===== config.mk =====
export PLATFORM = asap7
export DESIGN_NAME = frost32_mem_arbiter
export DESIGN_NICKNAME = d
export VERILOG_FILES = /design/src/rtl/frost32_mem_arbiter.sv
export SDC_FILE = /design/constraint.sdc
export NUM_CORES = 1
export LEC_CHECK = 0
export ABC_AREA = 1
export BUFFER_PORTS_ARGS = -buffer_cell BUFx2_ASAP7_75t_R
export CAP_MARGIN = 10
export CORE_MARGIN = 1.5
export CORE_UTILIZATION = 38
export CORNER = WC
export CTS_CLUSTER_SIZE = 24
export DETAILED_ROUTE_END_ITERATION = 10
export PLACE_DENSITY = 0.64
export SLEW_MARGIN = 10
export SYNTH_ARGS = -nofsm -noshare
export SYNTH_HDL_FRONTEND = slang
export SYNTH_SLANG_ARGS = --single-unit

===== constraint.sdc =====
# times in ps, capacitances in fF
create_clock -name clk -period 1164 [get_ports clk]
set_input_delay 232.8 -clock clk [delete_from_list [all_inputs] [get_ports clk]]
set_output_delay 232.8 -clock clk [all_outputs]
set_load 3 [all_outputs]

===== src/rtl/frost32_mem_arbiter.sv =====
// Round-robin arbiter sharing the byte-wide main memory between the Frost32 fetch and data ports.
// Define FROST32_MEM_ARB_ALIGN_CHECK_EN to add data_err and reject misaligned data accesses.
module frost32_mem_arbiter #(
   parameter int MEM_ADDR_W = 24
) (
   input  logic                  clk,
   input  logic                  rst_n,
   input  logic                  ifetch_req,
   input  logic [31:0]           ifetch_addr,
   output logic                  ifetch_ack,
   output logic [31:0]           ifetch_rdata,
   input  logic                  data_req,
   input  logic                  data_we,
   input  logic [1:0]            data_size,
   input  logic [31:0]           data_addr,
   input  logic [31:0]           data_wdata,
   output logic                  data_ack,
   output logic [31:0]           data_rdata,
`ifdef FROST32_MEM_ARB_ALIGN_CHECK_EN
   output logic                  data_err,
`endif
   output logic                  mem_en,
   output logic                  mem_we,
   output logic [MEM_ADDR_W-1:0] mem_addr,
   output logic [7:0]            mem_wdata,
   input  logic [7:0]            mem_rdata,
   output logic                  busy
);

   typedef enum logic [1:0] {IDLE, XFER, CAPT, RESP} state_t;

   state_t                state;
   logic                  prefer_data;
   logic                  is_data;
   logic                  is_write;
   logic [1:0]            byte_idx;
   logic [1:0]            last_idx;
   logic [31:0]           wr_shift;
   logic [23:0]           rd_shift;
   logic                  rd_pending;

   logic                  grant_data;
   logic [1:0]            req_last;
   logic                  req_we;
   logic [MEM_ADDR_W-1:0] req_addr;
   logic [31:0]           req_wdata;
   logic                  req_err;
   logic                  unused_addr_bits;

   // Address bits above MEM_ADDR_W are intentionally dropped.
   assign unused_addr_bits = ^{ifetch_addr, data_addr};
   assign busy             = (state != IDLE);

   // Write data is pre-shifted so the first byte to send always sits in bits 31:24.
   always_comb begin
      grant_data = data_req & (~ifetch_req | prefer_data);
      req_last   = 2'd3;
      req_we     = 1'b0;
      req_addr   = ifetch_addr[MEM_ADDR_W-1:0];
      req_wdata  = 32'd0;
      if (grant_data) begin
         req_we   = data_we;
         req_addr = data_addr[MEM_ADDR_W-1:0];
         case (data_size)
            2'd0:    begin req_last = 2'd0; req_wdata = {data_wdata[7:0], 24'd0}; end
            2'd1:    begin req_last = 2'd1; req_wdata = {data_wdata[15:0], 16'd0}; end
            default: req_wdata = data_wdata;
         endcase
      end
   end

`ifdef FROST32_MEM_ARB_ALIGN_CHECK_EN
   assign req_err = grant_data & ((data_size == 2'd3) |
                                  ((data_size == 2'd1) & data_addr[0]) |
                                  ((data_size == 2'd2) & (data_addr[1:0] != 2'd0)));
`else
   assign req_err = 1'b0;
`endif

   // Read bytes arrive one cycle after issue; rd_pending marks the cycles that carry one.
   always_ff @(posedge clk or negedge rst_n) begin
      if (!rst_n) begin
         state        <= IDLE;
         prefer_data  <= 1'b1;
         is_data      <= 1'b0;
         is_write     <= 1'b0;
         byte_idx     <= 2'd0;
         last_idx     <= 2'd0;
         wr_shift     <= 32'd0;
         rd_shift     <= 24'd0;
         rd_pending   <= 1'b0;
         mem_en       <= 1'b0;
         mem_we       <= 1'b0;
         mem_addr     <= '0;
         mem_wdata    <= 8'd0;
         ifetch_ack   <= 1'b0;
         ifetch_rdata <= 32'd0;
         data_ack     <= 1'b0;
         data_rdata   <= 32'd0;
`ifdef FROST32_MEM_ARB_ALIGN_CHECK_EN
         data_err     <= 1'b0;
`endif
      end else begin
         rd_pending <= mem_en & ~mem_we;
         if (rd_pending) rd_shift <= {rd_shift[15:0], mem_rdata};
         case (state)
            IDLE: begin
               if (ifetch_req | data_req) begin
                  is_data     <= grant_data;
                  prefer_data <= ~grant_data;
                  rd_shift    <= 24'd0;
                  if (req_err) begin
                     state    <= RESP;
                     data_ack <= 1'b1;
`ifdef FROST32_MEM_ARB_ALIGN_CHECK_EN
                     data_err <= 1'b1;
`endif
                  end else begin
                     state     <= XFER;
                     byte_idx  <= 2'd0;
                     last_idx  <= req_last;
                     is_write  <= req_we;
                     wr_shift  <= {req_wdata[23:0], 8'd0};
                     mem_en    <= 1'b1;
                     mem_we    <= req_we;
                     mem_addr  <= req_addr;
                     mem_wdata <= req_wdata[31:24];
                  end
               end
            end
            XFER: begin
               if (byte_idx == last_idx) begin
                  state  <= CAPT;
                  mem_en <= 1'b0;
                  mem_we <= 1'b0;
               end else begin
                  byte_idx  <= byte_idx + 2'd1;
                  mem_addr  <= mem_addr + MEM_ADDR_W'(1);
                  mem_wdata <= wr_shift[31:24];
                  wr_shift  <= {wr_shift[23:0], 8'd0};
               end
            end
            CAPT: begin
               state <= RESP;
               if (is_data) begin
                  data_ack <= 1'b1;
                  if (!is_write) data_rdata <= {rd_shift, mem_rdata};
               end else begin
                  ifetch_ack   <= 1'b1;
                  ifetch_rdata <= {rd_shift, mem_rdata};
               end
            end
            default: begin
               state      <= IDLE;
               ifetch_ack <= 1'b0;
               data_ack   <= 1'b0;
`ifdef FROST32_MEM_ARB_ALIGN_CHECK_EN
               data_err   <= 1'b0;
`endif
            end
         endcase
      end
   end

endmodule


# Yosys cells after proc, flatten, opt, wreduce, memory -nomap -nowiden
# Cells that the tools add are included.
[classes]
addsub = 2
mul = 0
n_div = 0
n_lt_le_gt_ge = 0
n_eq_ne = 9
shifts = 0
mux = 33
bitwise = 10
reduce_logical = 13
[ops]
columns = ["operator", "n"]
rows = [
  ["$mux 24", 6],
  ["$pmux 32 s2", 2],
  ["$mux 32", 3],
  ["$pmux 24 s2", 1],
  ["$add 24x1->24 const B", 1],
  ["$mux 8", 2],
  ["$pmux 8 s2", 1],
  ["$mux 2", 5],
  ["$ne 2x2->1 const B", 5],
  ["$reduce_and 2->1", 5],
  ["$reduce_and 3->1", 3],
  ["$pmux 1 s2", 4],
  ["$pmux 2 s2", 2],
  ["$mux 1", 6],
  ["$not 1->1", 6],
  ["$pmux 2 s3", 1],
  ["$eq 2x1->1 const B", 2],
  ["$logic_not 2->1", 2],
  ["$reduce_bool 2->1", 2],
  ["$add 2x1->2 const B", 1],
  ["$and 1x1->1", 2],
  ["$eq 2x2->1", 1],
  ["$eq 2x2->1 const B", 1],
  ["$or 1x1->1", 2],
  ["$reduce_or 2->1", 1],
]
[word_totals]
regBits = 166
latch_bits = 0
ramBits = 0
romBits = 0
mem_count = 0

# Longest topological paths before layout
# Gate-level depths: netlist of run 1.
[logic_depth]
depth_word = 6
mapped_depth = 9
mapped_depth_nobuf = 8

# Worst setup path after synthesis of run 1
# Ideal clock, no wire load.
[synth_timing]
path_kind = "input port to flip-flop"
from = "input data_req"
to = "register mem_addr[18]"
setup_time_ps = 38.1
arrival_time_ps = 477.7
required_time_ps = 1125.9
setup_slack_ps = 648.2
stages = 8
path_buffers = 2
cell_sequence = "INVx1 -> AO21x1 -> BUFx3 -> NAND2x2 -> INVx3 -> BUFx6f -> AOI21x1 -> AOI21x1"
[synth_via]
elab_chain_len = 4
[synth_lines]
columns = ["element", "line_no", "source"]
rows = [
  ["start: declaration", "12", "input logic data_req,"],
  ["$and 1x1->1", "56", "grant_data = data_req & (~ifetch_req | prefer_data);"],
  ["$mux 24", "61", "if (grant_data) begin"],
  ["$mux 24", "108", "if (ifetch_req | data_req) begin"],
  ["$pmux 24 s2", "106", "case (state)"],
  ["end signal: assignment", "126", "mem_addr <= req_addr;"],
  ["end signal: assignment", "138", "mem_addr <= mem_addr + MEM_ADDR_W'(1);"],
  ["end: declaration", "24", "output logic [MEM_ADDR_W-1:0] mem_addr,"],
]
# Several ways; a longest one is shown, not always the timed one. The select of a mux whose other input is x is not followed.
# A chain may end at the register's enable or synchronous reset.

# Final worst setup path of run 1
[layout_timing]
from = "register state[1]"
to = "register mem_wdata[5]"
[layout_via]
elab_chain_len = 3
[layout_lines]
columns = ["element", "line_no", "source"]
rows = [
  ["start: declaration", "32", "state_t state;"],
  ["start signal: assignment", "83", "state <= IDLE;"],
  ["start signal: assignment", "113", "state <= RESP;"],
  ["start signal: assignment", "119", "state <= XFER;"],
  ["$eq 2x1->1 / $logic_not 2->1 (equally long branches)", "106", ""],
  ["$ne 2x2->1 (no source line) / $reduce_bool 2->1 (equally long branches)", "-", ""],
  ["$reduce_and 3->1 (no source line)", "-", ""],
  ["end signal: assignment", "127", "mem_wdata <= req_wdata[31:24];"],
  ["end signal: assignment", "139", "mem_wdata <= wr_shift[31:24];"],
  ["end: declaration", "25", "output logic [7:0] mem_wdata,"],
]
# Several ways; a longest one is shown, not always the timed one.

==> metrics.cfg, run 1 <==
[run_status]
outcome = completed

[timing]
setup_viol = 0
slew_headroom = 0.177
tightest_slew_ps = 263
clock_skew_ps = 9.00
min_period_over_period = 0.576
slew_viol_final = 0
clock.fmax_mhz = 1490
finalSetupTns_ps = 0
hold_violations = 0
layout_min_cycle_time_ps = 670
holdWs_ps = 78.6
rsz0062_at_grt = false

[finish]
num_antenna_cells = 0
utilization = 0.470
drive_gt1_frac = 0.267
areaGrowthSynthToFinish_pct = 21.6
nNetsFinal = 1402

[global_routing]
grt_first_pass_wirelength_um = 4450
grt_max_degree = 83
track_usage = 0.0757
grt_overflow = 0
grt_pass1_vias = 8445

[routing]
wl_m4_um = 303
postRouteAntennaNets = 0
dr.pass1.iters = 4
vias_per_cell = 6.31
route.m3.wl_um = 1350
drt_iter0_drc = 183
wl_um = 2840
wl_m2_um = 1100
post-route-drc-count = 0
wl_per_cell_um = 1.98
vias = 9074

[floorplan]
core_region_area_um2 = 332
die_area_um2 = 457
num_rows = 67
die_h_um = 21.4
initial_core_util = 0.386
die_w_um = 21.4
io_pins = 212

[clocking]
ctsHoldBuffers = 0
cts_buffers = 17
ctsResizeCount = 0
clock-root-buffer = BUFx4
clkLatencyLatePin_ps = 127
clock_sink_count = 158
post-cts-setup-buffers = 0
cts_tree = done
htreeDepth = 4
clkTransAtPathRegs_ps = 26
cts.path.max_buffers = 2

[synth]
syn_area_um2 = 128
yosysWarnings = 1
ys_top_cells_by_area = DFFASRHQNx1 47%, NOR2x1 13%, AO21x1 11%
synthCells = 963
synth.most_common_cell = NOR2x1
synth_top_area_cell = DFFASRHQNx1
avgSynthCellArea_um2 = 0.133
yosysTopAreaCellShare = 0.467
ys_async_sr_fraction = 1.00
synth-seq-cells = 158
ys_seq_area_frac = 0.467
synthTopCellsByCount = 185 x NOR2x1, 164 x AO21x1, 158 x DFFASRHQNx1
synth_ff_type = DFFASRHQNx1
ys_types = 28

[critical_path]
crit_fanout = 51
cp.arrival_ps = 760
worst_setup_path_end_kind = register
critPathKind = register to register
startpoint_type = register
required_ps = 1254

[pwr]
total_power_uw = 769
p_leak_uw = 1.49
power.density_nw_per_um2 = 4930
ir_worst_vdd_uv = 1270

[placement]
place_congestion = 0.540
portBuffers = 195
hpwlAfterDp_um = 2080

[job]
maxCapViolations = 0

[min_path]
hp-class = register to register

## cells in the final DEF (no fill, tap or decap), types with 3 or more instances in the layout
cell type	instances
AOI22x1	7
NAND2x2	4
BUFx10	16
OA22x2	9
NOR2x1	185
BUFx2	199
INVx3	3
AOI21x1	37
DFFASRHQNx1	158
INVx4	3
OR3x1	4
INVx1	142
AND3x1	17
INVx6	6
BUFx5	3
OA21x2	21
AO21x1	163
NAND3x1	6
NAND2x1	41
TIEHIx1	158
AOI221x1	7
OAI21x1	27
AND2x2	68
## layer usage
layer / track usage / share of wire / vias up
M7: 0 / 0 / -
M6: 0 / 0 / 0
M5: 0.0198 / 0.033 / 0
M4: 0.0376 / 0.11 / 110
M3: 0.149 / 0.47 / 476
M2: 0.165 / 0.39 / 4952
M1: - / - / 3536
## critical path, stage by stage (launching register included)
cell and delay (ps):
DFFASRHQNx1 118, INVx2 37, NOR2x1 84, NAND2x2 67, NAND2x2 102, BUFx5 132
NOR2x1 44, AOI21x1 25
## worst paths after layout
check                          from          endpoint  slack, ps  cells past startpoint
max                        state[1]      mem_wdata[5]        494                      7
min                          mem_en        rd_pending         79                      1
max reg2reg                state[1]      mem_wdata[5]        494                      7
min reg2reg                  mem_en        rd_pending         79                      1
max in group asynchronous     rst_n       prefer_data        807                      2
min in group asynchronous     rst_n  ifetch_rdata[26]        122                      1
## sequential cells by signal, summed over array words and instances (netlist names), 2 cells and up
name	flops
mem_addr	24
state	2
byte_idx	2
data_rdata	32
wr_shift	24
mem_wdata	8
rd_shift	24
last_idx	2
ifetch_rdata	32
## power by group
part           switching (uW)  internal (uW)  total [uW]
clock network            55.9           54.3         110
registers                50.0            204         254
logic                     236            168         405
## layout make-up
cell class,count,area (um^2)
repair buffers,204,15.2
inverters,146,6.47
flip-flops and latches,158,59.9
tie cells,158,6.91
clock buffers,17,3.37
well taps,134,3.91
clock inverters,15,2.23
fillers,1845,176
multi-input cells,606,58.0
## metrics by stage
step	worst slack [ps]	cell area (um^2)	cells
after detailed placement	368	150	1406
after global routing	461	156	1438
after global placement	373	150	1406
after floorplan	648	135	1120
after CTS	496	156	1438
final	494	156	1438
## cells by family (layout without fill, tap and decap cells)
logic type      after synthesis  after routing  synth area share
xor+xnor                      3              3           0.00375
simple gates                328            328             0.229
buf+inv                     198            382            0.0809
flops                       158            158             0.467
other cells                   1            158          0.000341
compound gates              275            275             0.219
Note: power is estimated with default switching activity, not from simulation.
==> run 2: changes to the inputs <==
--- a/config.mk
+++ b/config.mk
@@ -13,7 +13,7 @@
 export CORNER = WC
 export CTS_CLUSTER_SIZE = 24
 export DETAILED_ROUTE_END_ITERATION = 10
-export PLACE_DENSITY = 0.64
+export PLACE_DENSITY = 0.67
 export SLEW_MARGIN = 10
 export SYNTH_ARGS = -nofsm -noshare
 export SYNTH_HDL_FRONTEND = slang
==> constraint.sdc (replaced) <==
# times in ps, capacitances in fF
create_clock -name clk -period 610 [get_ports clk]
set_input_delay 122 -clock clk [delete_from_list [all_inputs] [get_ports clk]]
set_output_delay 122 -clock clk [all_outputs]
set_load 3 [all_outputs]
==> metrics.cfg, run 2 (same netlist as run 1, synthesis figures left out) <==
[min_path]
hp-class = primary input to asynchronous set/reset pin  ; was register to register

[timing]
clock_skew_ps = 9.70  ; was 9.00 ps
setup_viol = 0  ; unchanged
hold_violations = 0  ; unchanged
rsz0062_at_grt = false  ; unchanged
min_period_over_period = 0.879  ; was 0.576
layout_min_cycle_time_ps = 536  ; was 670 ps
slew_headroom = 0.160  ; was 0.177
slew_viol_final = 0  ; unchanged
tightest_slew_ps = 269  ; was 263 ps
finalSetupTns_ps = 0  ; unchanged
holdWs_ps = 8.87  ; was 78.6 ps
clock.fmax_mhz = 1870  ; was 1490 MHz

[finish]
num_antenna_cells = 0  ; unchanged
layout.cells.most_common_list = 207 x BUFx2, 185 x NOR2x1, 163 x AO21x1  ; was 199 x BUFx2, 185 x NOR2x1, 163 x AO21x1
reg.largest.list = data_rdata x32, ifetch_rdata x32  ; unchanged
areaGrowthSynthToFinish_pct = 22.0  ; was 21.6%
fillers = 1784  ; was 1,845
nNetsFinal = 1414  ; was 1,402
register_area_um2 = 59.9  ; unchanged
drive_gt1_frac = 0.274  ; was 0.267
stdcell_count = 1450  ; was 1,438
layout.cells.most_common = BUFx2  ; unchanged
multi_input_area_um2 = 58.0  ; unchanged

[floorplan]
die_h_um = 21.4  ; unchanged
io_pins = 212  ; unchanged
die_w_um = 21.4  ; unchanged
core_region_area_um2 = 332  ; unchanged
die_area_um2 = 457  ; unchanged
num_rows = 67  ; unchanged
initial_core_util = 0.386  ; unchanged

[critical_path]
startpoint_type = register  ; unchanged
cp_slowest_cell = DFFASRHQNx1  ; was BUFx5
cp_top_family = simple AND/OR/NAND/NOR gates  ; unchanged
crit_fanout = 22  ; was 51
critical_path_buf_inv_count = 2  ; unchanged
critPathKind = register to register  ; unchanged
cp.arrival_ps = 625  ; was 760 ps
required_ps = 699  ; was 1254 ps
worst_setup_path_end_kind = register  ; unchanged
crit_path_frequent_cell = NAND2x2
path_cells = INVx2 > NOR2x1 > NAND2x2 > NAND2x2 > BUFx2 > OAI21x1 > OAI22x1  ; was INVx2 > NOR2x1 > NAND2x2 > NAND2x2 > BUFx5 > NOR2x1 > AOI21x1
slowest_delay_ps = 118  ; was 132 ps

[clocking]
cts_buffers = 17  ; unchanged
cts_tree = done  ; unchanged
clkTransAtPathRegs_ps = 26  ; about the same
cts.path.max_buffers = 2  ; unchanged
post-cts-setup-buffers = 0  ; unchanged
htreeDepth = 4  ; unchanged
ctsHoldBuffers = 0  ; unchanged
ctsResizeCount = 0  ; unchanged
clock_sink_count = 158  ; unchanged
clkLatencyLatePin_ps = 128  ; was 127 ps
clock-root-buffer = BUFx4  ; unchanged

[pwr]
p_leak_uw = 1.52  ; was 1.49 uW
power.density_nw_per_um2 = 9420  ; was 4930 nW/um^2
ir_worst_vdd_uv = 2380  ; was 1270 uV

[global_routing]
track_usage = 0.0757  ; about the same
grt_max_degree = 74  ; was 83
grt_first_pass_wirelength_um = 4480  ; was 4450 um
grt_overflow = 0  ; unchanged
grt_pass1_vias = 8573  ; was 8,445

[routing]
drt_iter0_drc = 191  ; was 183
postRouteAntennaNets = 0  ; unchanged
dr.pass1.iters = 4  ; unchanged
post-route-drc-count = 0  ; unchanged
vias = 9094  ; was 9,074
vias_per_cell = 6.27  ; was 6.31
wl_um = 2820  ; was 2840 um
wl_per_cell_um = 1.94  ; was 1.98 um

[run_status]
outcome = completed  ; unchanged

[placement]
portBuffers = 195  ; unchanged
place_congestion = 0.541  ; was 0.540
placed_cells = 1418  ; was 1,406
hpwlAfterDp_um = 2120  ; was 2080 um

[job]
maxCapViolations = 0  ; unchanged

-- run 2: cell types whose count changed in the layout (fill, tap and decap cells not counted), sizes merged --
cell	change
BUF	+14
CKINVDC	-3
INV	+1
-- run 2: per-stage QoR --
stage          cell area (um^2)  total power (uW)  setup slack, ps   util
6_report                    157              1480             74.0  0.471
2_1_floorplan               135              1120              158      -
3_3_place_gp                152              1270             85.3  0.456
4_1_cts                     157              1490             76.2  0.471
5_1_grt                     157              1540             50.5  0.471
3_5_place_dp                152              1270             82.2  0.456
-- run 2: report_power, final --
group / total [uW] / leakage (uW) / switching (uW) / internal, uW
registers: 485 / 0.336 / 96.6 / 388
clock network: 213 / 0.100 / 101 / 111
logic: 777 / 1.08 / 451 / 324
-- run 2: path summary, 6_finish.rpt --
kind | startpoint | slack (ps) | end | depth (start not counted)
min in group clk | mem_rdata[5] | 28 | ifetch_rdata[5] | 2
worst min register to register | mem_en | 85 | rd_pending | 1
worst max register to register | state[1] | 74 | mem_addr[7] | 7
worst min-delay path | rst_n | 9 | wr_shift[12] | 1
worst max-delay path | state[1] | 74 | mem_addr[7] | 7
max in group asynchronous | rst_n | 418 | data_rdata[23] | 2
-- run 2: final cells by class --
cell class              count  area share
multi-input cells         606       0.370
tie cells                 158      0.0441
flip-flops and latches    158       0.382
repair buffers            216       0.104
clock inverters            13     0.00829
clock buffers              19      0.0241
inverters                 146      0.0413
well taps                 134      0.0250
-- run 2: routing by layer --
layer / vias up / routed length, um / GRT usage / part of all wire
M1: 3560 / - / - / -
M2: 4958 / 1090 / 0.169 / 0.39
M3: 482 / 1320 / 0.145 / 0.47
M4: 94 / 308 / 0.0364 / 0.11
M5: 0 / 95 / 0.0212 / 0.034
M6: 0 / 0 / 0 / 0
M7: - / 0 / 0 / 0
-- run 2: worst register-to-register path, stage delays in order, from the launching register on --
cell and delay [ps]:
DFFASRHQNx1 118, INVx2 38, NOR2x1 53, NAND2x2 55, NAND2x2 47, BUFx2 107, OAI21x1 54, OAI22x1 28
==> run 3: changes to the inputs <==
==> constraint.sdc (replaced) <==
# times in ps, capacitances in fF
create_clock -name clk -period 610 [get_ports clk]
set_input_delay 0 -clock clk [delete_from_list [all_inputs] [get_ports clk]]
set_output_delay 0 -clock clk [all_outputs]
set_load 3 [all_outputs]
==> metrics.cfg, run 3 (same netlist as run 1, synthesis figures left out) <==
[run_status]
outcome = completed  ; unchanged

[finish]
layout.cells.most_common_list = 441 x BUFx2, 185 x NOR2x1, 163 x AO21x1  ; was 207 x BUFx2, 185 x NOR2x1, 163 x AO21x1
reg.largest.list = data_rdata x32, ifetch_rdata x32  ; unchanged
fin_area_um2 = 174  ; was 157 um^2
utilization = 0.525  ; was 0.471
layout.cells.most_common = BUFx2  ; unchanged
areaGrowthSynthToFinish_pct = 36.0  ; was 22.0%
multi_input_area_um2 = 58.0  ; unchanged
register_area_um2 = 59.9  ; unchanged
nNetsFinal = 1648  ; was 1,414
drive_gt1_frac = 0.383  ; was 0.274
fillers = 1695  ; was 1,784
num_antenna_cells = 0  ; unchanged

[clocking]
clkLatencyLatePin_ps = 127  ; was 128 ps
clock-root-buffer = BUFx4  ; unchanged
clkTransAtPathRegs_ps = 27  ; was 26 ps
cts_buffers = 17  ; unchanged
htreeDepth = 4  ; unchanged
cts_tree = done  ; unchanged
clock_sink_count = 158  ; unchanged
cts.path.max_buffers = 2  ; unchanged

[timing]
layout_min_cycle_time_ps = 587  ; was 536 ps
setup_viol = 0  ; unchanged
finalSetupTns_ps = 0  ; unchanged
holdWs_ps = 1.33  ; was 8.87 ps
min_period_over_period = 0.962  ; was 0.879
clock_skew_ps = 9.78  ; was 9.70 ps
tightest_slew_ps = 233  ; was 269 ps
hold_violations = 0  ; unchanged
slew_headroom = 0.273  ; was 0.160
slew_viol_final = 0  ; unchanged
clock.fmax_mhz = 1700  ; was 1870 MHz
rsz0062_at_grt = false  ; unchanged

[min_path]
hp-class = primary input to asynchronous set/reset pin  ; unchanged

[critical_path]
crit_fanout = 49  ; was 22
worst_setup_path_end_kind = register  ; unchanged
cp.arrival_ps = 679  ; was 625 ps
startpoint_type = register  ; unchanged
required_ps = 703  ; was 699 ps
critPathKind = register to register  ; unchanged

[global_routing]
grt_first_pass_wirelength_um = 4930  ; was 4480 um
track_usage = 0.0826  ; was 0.0757
grt_max_degree = 80  ; was 74
grt_overflow = 0  ; unchanged
grt_pass1_vias = 9891  ; was 8,573

[routing]
post-route-drc-count = 0  ; unchanged
wl_um = 3090  ; was 2820 um
drt_iter0_drc = 254  ; was 191
dr.pass1.iters = 4  ; unchanged
vias_per_cell = 6.12  ; was 6.27
wl_per_cell_um = 1.84  ; was 1.94 um
vias = 10300  ; was 9,094
postRouteAntennaNets = 0  ; unchanged

[pwr]
p_leak_uw = 1.75  ; was 1.52 uW
ir_worst_vdd_uv = 2660  ; was 2380 uV
power.density_nw_per_um2 = 8960  ; was 9420 nW/um^2

[floorplan]
num_rows = 67  ; unchanged
die_h_um = 21.4  ; unchanged
die_area_um2 = 457  ; unchanged
die_w_um = 21.4  ; unchanged
core_region_area_um2 = 332  ; unchanged
initial_core_util = 0.386  ; unchanged
io_pins = 212  ; unchanged

[job]
maxCapViolations = 0  ; unchanged

[placement]
place_congestion = 0.537  ; was 0.541
hpwlAfterDp_um = 2090  ; was 2120 um
portBuffers = 195  ; unchanged
place_area_um2 = 151  ; was 152 um^2

-- run 3: worst max-delay path, cell delays in order (launching register included) --
cell,delay [ps]
DFFASRHQNx1,119
INVx2,38
NOR2x1,50
NAND2x2,53
NAND2x2,83
BUFx6f,88
NOR2x1,41
AOI21x1,24
BUFx2,32
-- run 3: cell type report --
type,count,area share
tie cells,158,0.0396
clock inverters,14,0.0147
clock buffers,17,0.0193
well taps,134,0.0224
multi-input cells,606,0.333
flip-flops and latches,158,0.343
repair buffers,450,0.191
inverters,146,0.0371
-- run 3: path summary, 6_finish.rpt --
path | cells after the start | to | startpoint | slack (ps)
max | 8 | mem_wdata[5] | state[1] | 23
min | 5 | data_rdata[17] | rst_n | 1
max reg2reg | 8 | mem_wdata[5] | state[1] | 23
min reg2reg | 1 | rd_pending | mem_en | 76
max in group asynchronous | 6 | prefer_data | rst_n | 452
min in group clk | 7 | mem_addr[8] | ifetch_addr[8] | 4
-- run 3: metrics by stage --
stage                     total power (uW)  cells  setup slack [ps]
after floorplan                       1120   1120               158
after global placement                1260   1411              77.0
after detailed placement              1270   1411              69.4
after CTS                             1570   1682              22.1
after global routing                  1630   1683              7.49
final                                 1560   1683              23.4
-- run 3: what timing repair did --
action | in CTS | in global routing
endpoints found under the setup margin | 0 | 1
setup buffers | 0 | 0
endpoints found under the hold margin | 166 | 1
hold buffers | 240 | 1
-- run 3: routing by layer --
layer / routed length, um / vias up / track usage
M7: 0 / - / 0
M6: 0 / 0 / 0
M5: 82 / 0 / 0.0180
M4: 326 / 89 / 0.0342
M3: 1510 / 576 / 0.168
M2: 1180 / 5607 / 0.182
M1: - / 4027 / -
-- run 3: report_power, final --
group          switching (uW)  internal, uW  total, uW  leakage (uW)
combinational             475           389        866          1.32
sequential               96.7           388        485         0.336
clock                     109           103        212        0.0957
total                     681           880       1560          1.75
